===== src/rtl/pc_unit.sv =====
// pc_unit: fetch-stage program counter.
// Holds the current fetch address and advances it when instruction memory
// accepts a fetch. Handles stall, branch/jump redirect with alignment check,
// trap entry, and a debug halt/resume state machine.
//
// States:
//   state | meaning
//   BOOT  | just out of reset, pc = RESET_VEC, no fetch issued yet
//   RUN   | live fetch: pc_valid = 1, pc advances / redirects
//   HALT  | debug halt: pc_valid = 0, pc frozen except redirect/trap
//
// Ports:
//   clk            rising-edge clock
//   rst            synchronous reset, active-high
//   stall          hold pc (hazard)
//   if_ready       instruction memory accepted the current fetch
//   redirect_valid branch/jump taken, target on redirect_addr
//   redirect_addr  branch/jump target
//   trap           exception/interrupt entry
//   halt_req       debug halt request
//   resume         debug resume request
//   pc             current fetch address (registered)
//   pc_valid       pc is a live fetch request
//   pc_seq         pc + STEP, wraps modulo 2^XLEN
//   misalign_err   one-cycle pulse after a rejected misaligned redirect
//   bad_addr       last rejected redirect target
//   halted         unit is in HALT
module pc_unit #(
    parameter int               XLEN      = 32,
    parameter logic [XLEN-1:0]  RESET_VEC = 32'h0000_0000,
    parameter logic [XLEN-1:0]  TRAP_VEC  = 32'h0000_0100,
    parameter int               STEP      = 4
) (
    input  logic            clk,
    input  logic            rst,
    input  logic            stall,
    input  logic            if_ready,
    input  logic            redirect_valid,
    input  logic [XLEN-1:0] redirect_addr,
    input  logic            trap,
    input  logic            halt_req,
    input  logic            resume,
    output logic [XLEN-1:0] pc,
    output logic            pc_valid,
    output logic [XLEN-1:0] pc_seq,
    output logic            misalign_err,
    output logic [XLEN-1:0] bad_addr,
    output logic            halted
);

    typedef enum logic [1:0] {
        ST_BOOT = 2'd0,
        ST_RUN  = 2'd1,
        ST_HALT = 2'd2
    } state_e;

    // STEP is 2 or 4, so the alignment test reduces to a low-bit mask.
    localparam logic [XLEN-1:0] STEP_INC   = XLEN'(STEP);
    localparam logic [XLEN-1:0] ALIGN_MASK = XLEN'(STEP - 1);

    state_e          state_q, state_d;
    logic [XLEN-1:0] pc_q, pc_d;
    logic            misalign_q, misalign_d;
    logic [XLEN-1:0] bad_addr_q, bad_addr_d;

    logic            redir_misaligned;
    logic [XLEN-1:0] redir_target;

    // Sequential next address; wraps naturally in XLEN bits.
    assign pc_seq = pc_q + STEP_INC;

    // A misaligned target is not followed; it is turned into a trap-vector
    // jump so the core lands in its exception handler.
    assign redir_misaligned = |(redirect_addr & ALIGN_MASK);
    assign redir_target     = redir_misaligned ? TRAP_VEC : redirect_addr;

    always_comb begin
        state_d    = state_q;
        pc_d       = pc_q;
        misalign_d = 1'b0;
        bad_addr_d = bad_addr_q;

        unique case (state_q)
            ST_BOOT: begin
                // First fetch goes out from RESET_VEC one cycle after release.
                state_d = ST_RUN;
            end

            ST_RUN: begin
                // Flushes (trap, redirect) beat halt and stall. A halt that
                // coincides with a flush waits for the next edge.
                if (trap) begin
                    pc_d = TRAP_VEC;
                end else if (redirect_valid) begin
                    pc_d = redir_target;
                    if (redir_misaligned) begin
                        misalign_d = 1'b1;
                        bad_addr_d = redirect_addr;
                    end
                end else if (halt_req) begin
                    state_d = ST_HALT;
                end else if (stall) begin
                    pc_d = pc_q;
                end else if (if_ready) begin
                    pc_d = pc_seq;
                end
            end

            ST_HALT: begin
                // if_ready is ignored: no fetch is outstanding while halted.
                if (trap) begin
                    state_d = ST_RUN;
                    pc_d    = TRAP_VEC;
                end else if (redirect_valid) begin
                    pc_d = redir_target;
                    if (redir_misaligned) begin
                        misalign_d = 1'b1;
                        bad_addr_d = redirect_addr;
                    end
                end else if (resume && !halt_req) begin
                    state_d = ST_RUN;
                end
            end

            default: begin
                state_d = ST_BOOT;
                pc_d    = RESET_VEC;
            end
        endcase
    end

    always_ff @(posedge clk) begin
        if (rst) begin
            state_q    <= ST_BOOT;
            pc_q       <= RESET_VEC;
            misalign_q <= 1'b0;
            bad_addr_q <= '0;
        end else begin
            state_q    <= state_d;
            pc_q       <= pc_d;
            misalign_q <= misalign_d;
            bad_addr_q <= bad_addr_d;
        end
    end

    assign pc           = pc_q;
    assign pc_valid     = (state_q == ST_RUN);
    assign halted       = (state_q == ST_HALT);
    assign misalign_err = misalign_q;
    assign bad_addr     = bad_addr_q;

endmodule


===== config.mk =====
export PLATFORM = asap7
export DESIGN_NAME = pc_unit
export DESIGN_NICKNAME = d
export VERILOG_FILES = /design/src/rtl/pc_unit.sv
export SDC_FILE = /design/constraint.sdc
export NUM_CORES = 1
export LEC_CHECK = 0
export BUFFER_PORTS_ARGS = -buffer_cell BUFx2_ASAP7_75t_R
export CORE_MARGIN = 1.2
export CORE_UTILIZATION = 56
export CORNER = BC
export DETAILED_ROUTE_END_ITERATION = 8
export GPL_TIMING_DRIVEN = 0
export HOLD_SLACK_MARGIN = 5.0
export PLACE_DENSITY = 0.95
export SLEW_MARGIN = 25
export SYNTH_ARGS = -nofsm -noshare
export SYNTH_HDL_FRONTEND = slang
export SYNTH_SLANG_ARGS = --single-unit
export TNS_END_PERCENT = 10

===== constraint.sdc =====
# times in ps, capacitances in fF
create_clock -name clk -period 530 [get_ports clk]
set_clock_uncertainty 15 [all_clocks]
set_input_delay 53 -clock clk [delete_from_list [all_inputs] [get_ports clk]]
set_output_delay 53 -clock clk [all_outputs]
set_load 10 [all_outputs]

==> metrics.md, run 1 <==
| Metric | Value |
|---|---|
| Worst-margin pin slew | 57.6 ps |
| VDD IR max | 0.00196 V |
| Ys async rst share | 0% |
| Vert. Die Dim | 12.1 um |
| Synthesized area | 52.4 um^2 |
| Min cycle time layout | 371 ps |
| Clk slew on worst S/H paths | 25 ps |
| DP HPWL | 1.10 mm |
| Root Driver | BUFx2 |
| Slowest stage delay, CP | 53 ps |
| Peak Freq | 2700 MHz |
| Mean Syn Cell Area | 0.123 um^2 |
| Post-CTS Setup Inserts | 0 |
| Top post-synthesis cells by area | DFFHQNx1, OA211x2, NAND2x1 |
| Ports | 139 |
| Yosys top cell area share | 36.2% |
| Final setup viols | 0 |
| Grt ovf | 0 |
| Status | completed |
| Drc violations | 0 |
| Headroom to the max-slew limit | 82.0% |
| Clock Latency Late Sink | 46 ps |
| Worst hold path type | input port to flip-flop |
| RSZ-0062 raised after global routing | false |
| CP Cell Sequence | OR4x2 > OR3x1 > BUFx3 > OR3x1 > NOR2x1 > XNOR2x2 > BUFx2 |
| Max Cap Violations | 0 |
| Count of final hold-check violations | 0 |
| CP required | 462 ps |
| WS Path Type | flip-flop to output port |
| Ant diodes | 0 |
| Num CTS Buffers | 9 |
| Die ar. | 146 um^2 |
| Ys flop type | DFFHQNx1 |
| Fin. max-slew vios | 0 |
| Critical Path Sink Type | output port |
| Final Net Count | 613 |
| Vias | 4716 |
| DRT Wirelength | 1.40 mm |
| Largest area contributor in the netlist | DFFHQNx1 |
| TNS Setup | 0 ps |
| Final Cycle Share | 69.9% |
| Hold_buf cts | 1 |
| Clk sinks | 65 |
| Startpoint Class | flip-flop |
| Slowest cell on the critical path | DFFHQNx1 |
| Drt via density | 7.29 |
| Longest Clk Path Bufs | 2 |
| Netlist cell types | 29 |
| # resized after CTS | 0 |
| Largest net degree at the start of global routing | 11 |
| Share of cells above drive strength 1 | 50.3% |
| Final ANT Viol Nets | 0 |
| LEAKAGE | 41.1 nW |
| DR pass1 iterations | 5 |
| Sequential-to-total area share from yosys stat | 36.2% |
| RePlAce Congestion | 0.580 |
| Iter 0 DRT Violations | 174 |
| YS warnings | 1 |
| Syn-to-layout area delta | 25.6% |
| Vias in the first global route | 4450 |
| IO Port Bufs | 133 |
| CTS tree | built |
| First-pass GRT wire length | 2.18 mm |
| Worst path arrival time | 303 ps |
| PnR worst setup slack | 159 ps |
| CP Max Fanout | 8 |
| Die width | 12.1 um |
| Global Route Usage Sum | 11.4% |
| FF+latch count, synth | 65 |
| Initial core utilization | 57.7% |
| Power per cell area | 7230 mW/mm^2 |
| Row count | 35 |
| Core ar. | 90.8 um^2 |
| WL per Instance | 2.16 um |
| Most common cell on crit path | OR3x1 |
| Pre-CTS setup slack | 217 ps |
| Syn Inst Count | 425 |
| CTS H-tree lvls | 3 |
[per-layer routing]
| metal | global-route usage, % | wire [um] |
|---|---|---|
| M2 | 24.7 | 445 |
| M3 | 22.5 | 653 |
| M4 | 4.92 | 241 |
| M5 | 3.35 | 58 |
| M6 | 0 | 0 |
| M7 | 0 | 0 |
[critical path, delay by kind of cell, from the launching register on]
| kind | cells | cell delay (ps) |
|---|---|---|
| flip-flops | 1 | 53 |
| XOR/XNOR | 1 | 28 |
| buffers and inverters | 2 | 44 |
| AND/OR/NAND/NOR | 4 | 125 |
[cell usage in the layout, fill, tap and decap left out, types with 9 or more instances in the layout]
| cell type | Yosys | routed |
|---|---|---|
| BUFx2 | 27 | 171 |
| INVx1 | 74 | 74 |
| DFFHQNx1 | 65 | 65 |
| OA211x2 | 50 | 50 |
| NAND2x1 | 38 | 38 |
| OA21x2 | 24 | 24 |
| OR3x1 | 18 | 18 |
| XNOR2x2 | 17 | 17 |
| AO221x1 | 17 | 17 |
| OR4x1 | 13 | 13 |
| AND2x2 | 12 | 12 |
| AO21x1 | 11 | 11 |
| AO32x1 | 10 | 10 |
| AOI21x1 | 9 | 9 |
[registers in the layout, summed over array words and instances (netlist names)]
signal / flops
bad_addr: 32
pc: 30
state_q: 2
misalign_err: 1
[cells in the mapped netlist (all sizes together) (2+ instances only)]
library cell and n:
INV 74, OA211 50, AO22 2, AO32 10
OAI21 8, NAND2 38, AO21 11, OR3 18
BUF 29, XNOR2 18, OR2 7, OR4 14
NOR2 8, NOR3 2, AND2 12, OA21 24
AOI21 9, AND3 4, AO221 17, DFFHQN 65
[worst paths after layout]
check                                  startpoint          end  slack, ps  depth (start not counted)
worst max-delay path                        pc[2]   pc_seq[23]        159                          7
worst max register to register              pc[2]       pc[23]        267                          7
worst min register to register        bad_addr[1]  bad_addr[1]         33                          2
worst min-delay path            redirect_addr[27]       pc[27]          8                          3
[logic make-up (layout without fill, tap and decap cells)]
logic type                count (synthesis)  after routing  share of synthesized area [%]
DFF                                      65             65                           36.2
other                                     1              4                         0.0834
xor gates and xnor gates                 19             19                           5.84
and+or+nand+nor                         104            104                           18.1
buffers and inverters                   103            252                           10.4
AOI/OAI and AO/OA                       133            133                           29.4
[through the flow]
step | hold slack [ps] | std cells | area, um^2 | utilization, % | power (mW)
after floorplan | 29.1 | 428 | 52.5 | - | 0.321
after global placement | 30.2 | 631 | 64.3 | 70.8 | 0.353
after detailed placement | 31.0 | 631 | 64.3 | 70.8 | 0.354
after CTS | 7.60 | 647 | 65.9 | 72.5 | 0.474
after global routing | 7.64 | 647 | 65.9 | 72.5 | 0.485
final | 7.79 | 647 | 65.9 | 72.5 | 0.476
[final cells by class]
class | count | area, um^2
tap | 70 | 2.04
clock inverter | 1 | 0.0729
fill | 470 | 25.0
tie | 4 | 0.175
sequential | 65 | 19.0
timing repair buffer | 134 | 9.77
clock buffer | 14 | 1.43
buffer | 29 | 2.20
multi-input combinational | 256 | 28.0
inverter | 74 | 3.24
[power by group]
part / switching [mW] / total (mW) / internal, mW
sequential: 0.0103 / 0.207 / 0.197
combinational: 0.0923 / 0.141 / 0.0485
clock: 0.0675 / 0.128 / 0.0602
Note: power is estimated with default switching activity, not from simulation.
==> run 2: changes to the inputs <==
--- a/config.mk
+++ b/config.mk
@@ -7,12 +7,12 @@
 export LEC_CHECK = 0
 export BUFFER_PORTS_ARGS = -buffer_cell BUFx2_ASAP7_75t_R
 export CORE_MARGIN = 1.2
-export CORE_UTILIZATION = 56
+export CORE_UTILIZATION = 52
 export CORNER = BC
 export DETAILED_ROUTE_END_ITERATION = 8
 export GPL_TIMING_DRIVEN = 0
 export HOLD_SLACK_MARGIN = 5.0
-export PLACE_DENSITY = 0.95
+export PLACE_DENSITY = 0.92
 export SLEW_MARGIN = 25
 export SYNTH_ARGS = -nofsm -noshare
 export SYNTH_HDL_FRONTEND = slang
==> constraint.sdc (replaced) <==
# times in ps, capacitances in fF
create_clock -name clk -period 370 [get_ports clk]
set_clock_uncertainty 15 [all_clocks]
set_input_delay 37 -clock clk [delete_from_list [all_inputs] [get_ports clk]]
set_output_delay 37 -clock clk [all_outputs]
set_load 10 [all_outputs]
==> run 2 against run 1 <==
Compared with the run above: combinational power increased by 50%; critical endpoint unchanged; critical path type unchanged; sequential share of layout area decreased by 1.5 points; global-route usage is 0.10 points higher; core utilization shrank 1.0 points.
==> metrics.md, run 2 (synthesis results as in run 1) <==
| Metric | Value |
|---|---|
| Status | completed |
| Iter 0 DRT Violations | 143 |
| # resized after CTS | 0 |
| Longest Clk Path Bufs | 2 |
| Global Route Usage Sum | 11.5% |
| Root Driver | BUFx2 |
| Row count | 36 |
| Final Cycle Share | 95.9% |
| Ant diodes | 0 |
| Clk sinks | 65 |
| WS Path Type | flip-flop to output port |
| WP buf/inv | 2 |
| Clock Power Share | 28.4% |
| WL per Instance | 2.13 um |
| First-pass GRT wire length | 2.25 mm |
| Initial core utilization | 54.0% |
| IO Port Bufs | 133 |
| Largest net degree at the start of global routing | 11 |
| Max Cap Violations | 0 |
| Clock Latency Late Sink | 46 ps |
| Drt via density | 7.13 |
| RSZ-0062 raised after global routing | false |
| Syn-to-layout area delta | 32.5% |
| DP Cell Count | 633 |
| VDD IR max | 0.00354 V |
| Slowest cell on the critical path | DFFHQNx1 |
| Overall Power | 711 uW |
| DR pass1 iterations | 4 |
| Internal | 466 uW |
| Vias in the first global route | 4683 |
| Sw power | 245 uW |
| Worst hold path type | input port to flip-flop |
| Final Net Count | 658 |
| Drc violations | 0 |
| Grt ovf | 0 |
| Peak Freq | 2820 MHz |
| Most common cell after layout, fill and taps aside | BUFx2 |
| Layout Utilization | 71.5% |
| Largest register FFs | 32 |
| Worst-margin pin slew | 56.8 ps |
| Startpoint Class | flip-flop |
| Min cycle time layout | 355 ps |
| CP Cell Sequence | OR4x2 > OR3x1 > BUFx3 > OR3x1 > NOR2x1 > XNOR2x2 > BUFx2 |
| Power per cell area | 10200 mW/mm^2 |
| Post-CTS Setup Inserts | 0 |
| Vert. Die Dim | 12.4 um |
| Share of cells above drive strength 1 | 53.9% |
| CP Max Fanout | 8 |
| RePlAce Congestion | 0.610 |
| Post-Layout Cell Count | 695 |
| Headroom to the max-slew limit | 82.2% |
| Num CTS Buffers | 9 |
| DP HPWL | 1.11 mm |
| Critical Path Sink Type | output port |
| WHS | 7.06 ps |
| Worst path arrival time | 303 ps |
| CP required | 318 ps |
| LEAKAGE | 43.4 nW |
| Final ANT Viol Nets | 0 |
| CTS tree | built |
| Switching part of the total | 34.5% |
| CTS H-tree lvls | 3 |
| Ports | 139 |
| TNS Setup | 0 ps |
| Count of final hold-check violations | 0 |
| Die width | 12.4 um |
| Core ar. | 97.1 um^2 |
| Sequential power share | 41.8% |
| Fin. max-slew vios | 0 |
| Most frequent cells in the layout | BUFx2, INVx1, DFFHQNx1, OA211x2, NAND2x1 |
| Die ar. | 155 um^2 |
| Clk slew on worst S/H paths | 24 ps |
| Slowest stage delay, CP | 53 ps |
| Delay-heaviest family, CP | simple AND/OR/NAND/NOR gates |
| Hold_buf cts | 38 |
| Final setup viols | 0 |
| Combinational share of power | 29.9% |
| DRT Wirelength | 1.48 mm |
| Most common cell on crit path | OR3x1 |
| Vias | 4957 |
## run 2: changes by cell type in the layout (fill, tap and decap cells not counted), sizes merged
cell / previous run / this run
INV: 75 / 74
BUF: 177 / 224
## run 2: final cells by class
type / instances / area [um^2]
Clock buffer: 16 / 1.74
Inverter: 74 / 3.24
Multi-Input combinational cell: 256 / 28.0
Tap cell: 72 / 2.10
Tie cell: 4 / 0.175
Fill cell: 505 / 27.7
Sequential cell: 65 / 19.0
Buffer: 29 / 2.20
Timing Repair Buffer: 179 / 13.0
## run 2: routing by layer
metal	wire [um]	vias up	global-route usage [%]
M7	0	-	0
M5	72	3	3.97
M6	1	0	0
M1	-	1850	-
M4	227	84	4.85
M3	702	472	23.3
M2	476	2548	23.8
## run 2: path summary, 6_finish.rpt
check | from | endpoint | slack, ps | cells after the start
worst min register to register | state_q[0] | state_q[1] | 41 | 2
worst max register to register | pc[2] | pc[23] | 108 | 7
worst max-delay path | pc[2] | pc_seq[23] | 15 | 7
worst min-delay path | redirect_addr[12] | bad_addr[12] | 7 | 3
## run 2: worst min-delay path: cells and delay by family
family / cells / cell delay (ps)
AOI/OAI and AO/OA: 1 / 21
buffers and inverters: 2 / 23
## run 2: through the flow
step	cell area [um^2]	worst slack [ps]
after floorplan	52.5	54.9
after global placement	64.3	73.9
after detailed placement	64.3	73.3
after CTS	68.8	19.4
after global routing	69.4	7.25
final	69.4	15.2
## run 2: power by group through the flow
stage | combinational (mW) | sequential [mW] | clock, mW
3_3_place_gp | 0.199 | 0.307 | 0
4_1_cts | 0.210 | 0.297 | 0.202
5_1_grt | 0.218 | 0.298 | 0.210
2_1_floorplan | 0.153 | 0.307 | 0
6_report | 0.212 | 0.297 | 0.202
3_5_place_dp | 0.201 | 0.307 | 0
==> run 3: changes to the inputs <==
==> constraint.sdc (replaced) <==
# times in ps, capacitances in fF
create_clock -name clk -period 390 [get_ports clk]
set_clock_uncertainty 15 [all_clocks]
set_input_delay 39 -clock clk [delete_from_list [all_inputs] [get_ports clk]]
set_output_delay 39 -clock clk [all_outputs]
set_load 10 [all_outputs]
==> run 3 against run 2 <==
Compared with the run above: cell area down 1.0%; core utilization shrank 0.75 points; register-to-register slack gained 20 ps; non-clock buffer count decreased by 10; largest power group unchanged; critical endpoint unchanged; highest routed layer is now M5; flip-flop and latch count unchanged; first-iteration DRC count shrank 17%; largest cell class unchanged; die area is the same; sequential power down 5%; worst setup slack improved by 18 ps; global-route usage barely moved.
==> metrics.md, run 3 (synthesis results as in run 1) <==
| Metric | Value |
|---|---|
| Core ar. | 97.1 um^2 |
| IO Port Bufs | 133 |
| Min cycle time layout | 357 ps |
| Startpoint Class | flip-flop |
| Global Route Usage Sum | 11.4% |
| VDD IR max | 0.00333 V |
| Clk slew on worst S/H paths | 23 ps |
| Vias | 4877 |
| M2 Wirelength | 468 um |
| Largest register FFs | 32 |
| Drt via density | 7.12 |
| Vias in the first global route | 4685 |
| Sw power | 232 uW |
| # resized after CTS | 0 |
| R2r worst-path depth | 7 |
| CTS tree | built |
| DP HPWL | 1.11 mm |
| CTS H-tree lvls | 3 |
| Final instance area | 68.7 um^2 |
| TNS Setup | 0 ps |
| Die ar. | 155 um^2 |
| Slowest stage delay, CP | 53 ps |
| R2R Setup Slk | 128 ps |
| PnR worst setup slack | 33.1 ps |
| DR pass1 iterations | 4 |
| LEAKAGE | 42.9 nW |
| Slowest cell on the critical path | DFFHQNx1 |
| Power per cell area | 9780 mW/mm^2 |
| Ports | 139 |
| Final ANT Viol Nets | 0 |
| Largest net degree at the start of global routing | 11 |
| Status | completed |
| Most common cell after layout, fill and taps aside | BUFx2 |
| Max Cap Violations | 0 |
| Share of cells above drive strength 1 | 53.2% |
| Pre-CTS setup slack | 91.3 ps |
| RSZ-0062 raised after global routing | false |
| M3 routed WL | 684 um |
| Peak Freq | 2800 MHz |
| Clock Latency Late Sink | 46 ps |
| Min-delay src | redirect_addr[0] |
| Worst hold path type | input port to flip-flop |
| Syn-to-layout area delta | 31.1% |
| CP Max Fanout | 8 |
| Placed instance area | 64.3 um^2 |
| CP Cell Sequence | OR4x2 > OR3x1 > BUFx3 > OR3x1 > NOR2x1 > XNOR2x2 > BUFx2 |
| Fin. max-slew vios | 0 |
| WP buf/inv | 2 |
| Num CTS Buffers | 9 |
| Reg-to-Reg End | pc[23] |
| Grt ovf | 0 |
| Switching part of the total | 34.5% |
| Drc violations | 0 |
| Iter 0 DRT Violations | 118 |
| Initial core utilization | 54.0% |
| Worst path arrival time | 303 ps |
| Final Net Count | 648 |
| Clk sinks | 65 |
| Worst flop-to-flop path startpoint | pc[2] |
| RePlAce Congestion | 0.610 |
| WL per Instance | 2.12 um |
| Clock Power Share | 28.4% |
| Hold Path Stages | 3 |
| WS Path Type | flip-flop to output port |
| CP required | 336 ps |
| Final Cycle Share | 91.5% |
| Most frequent cells in the layout | BUFx2, INVx1, DFFHQNx1, OA211x2, NAND2x1 |
| Headroom to the max-slew limit | 82.3% |
| Count of final hold-check violations | 0 |
| Final setup viols | 0 |
| Min-Delay Endpoint | bad_addr[0] |
| Vert. Die Dim | 12.4 um |
| DRT Wirelength | 1.45 mm |
| Sequential power share | 41.9% |
| Top Metal Used | M5 |
| Most common cell on crit path | OR3x1 |
| Longest Clk Path Bufs | 2 |
| Internal | 440 uW |
| Delay-heaviest family, CP | simple AND/OR/NAND/NOR gates |
| Ant diodes | 0 |
| Combinational share of power | 29.6% |
| First-pass GRT wire length | 2.24 mm |
| Root Driver | BUFx2 |
| Overall Power | 672 uW |
| M4 WL | 229 um |
| Critical Path Sink Type | output port |
| Worst-margin pin slew | 56.5 ps |
| Row count | 36 |
| Die width | 12.4 um |
run 3: cell types whose count changed in the layout (fill, tap and decap cells not counted), sizes merged:
cell / previous run / this run
BUF: 224 / 214
run 3: worst max-delay path by stage:
stage	start	end	slack, ps	depth (start not counted)
after detailed placement	pc[2]	pc_seq[23]	91	7
after global routing	pc[2]	pc_seq[23]	25	7
after global placement	pc[2]	pc_seq[23]	92	7
final	pc[2]	pc_seq[23]	33	7
after floorplan	pc[2]	pc[24]	75	7
after CTS	pc[2]	pc_seq[23]	37	7
run 3: area by class of cell:
class / instances / area, um^2
fill: 512 / 28.4
multi-input combinational: 256 / 28.0
sequential: 65 / 19.0
timing repair buffer: 169 / 12.3
inverter: 74 / 3.24
buffer: 29 / 2.20
tap: 72 / 2.10
clock buffer: 16 / 1.74
tie: 4 / 0.175
run 3: power groups by stage:
stage	sequential [mW]	clock [mW]	combinational, mW
6_report	0.282	0.191	0.199
5_1_grt	0.283	0.199	0.205
2_1_floorplan	0.291	0	0.145
4_1_cts	0.282	0.191	0.199
3_5_place_dp	0.292	0	0.190
3_3_place_gp	0.291	0	0.189
run 3: what timing repair did:
item,CTS,global route
setup buffers,0,0
hold endpoints to repair,41,0
hold buffers,36,0
run 3: metrics by stage:
step | hold slack [ps] | instances | utilization, %
5_1_grt | 5.38 | 685 | 70.8
3_3_place_gp | 30.2 | 633 | 66.3
2_1_floorplan | 26.7 | 428 | -
3_5_place_dp | 31.9 | 633 | 66.3
6_report | 7.34 | 685 | 70.8
4_1_cts | 6.36 | 685 | 70.8
run 3: layer usage:
layer	global-route usage, %	vias to the layer above
M7	0	-
M4	4.82	87
M6	0	0
M5	3.97	0
M2	23.7	2512
M3	23.2	448
M1	-	1830
run 3: worst reg2reg max path, stage by stage, from the launching register on:
cell and delay, ps:
DFFHQNx1 53, OR4x2 47, OR3x1 25, BUFx3 19, OR3x1 39, NOR2x1 22
AO32x1 21, OA21x2 15
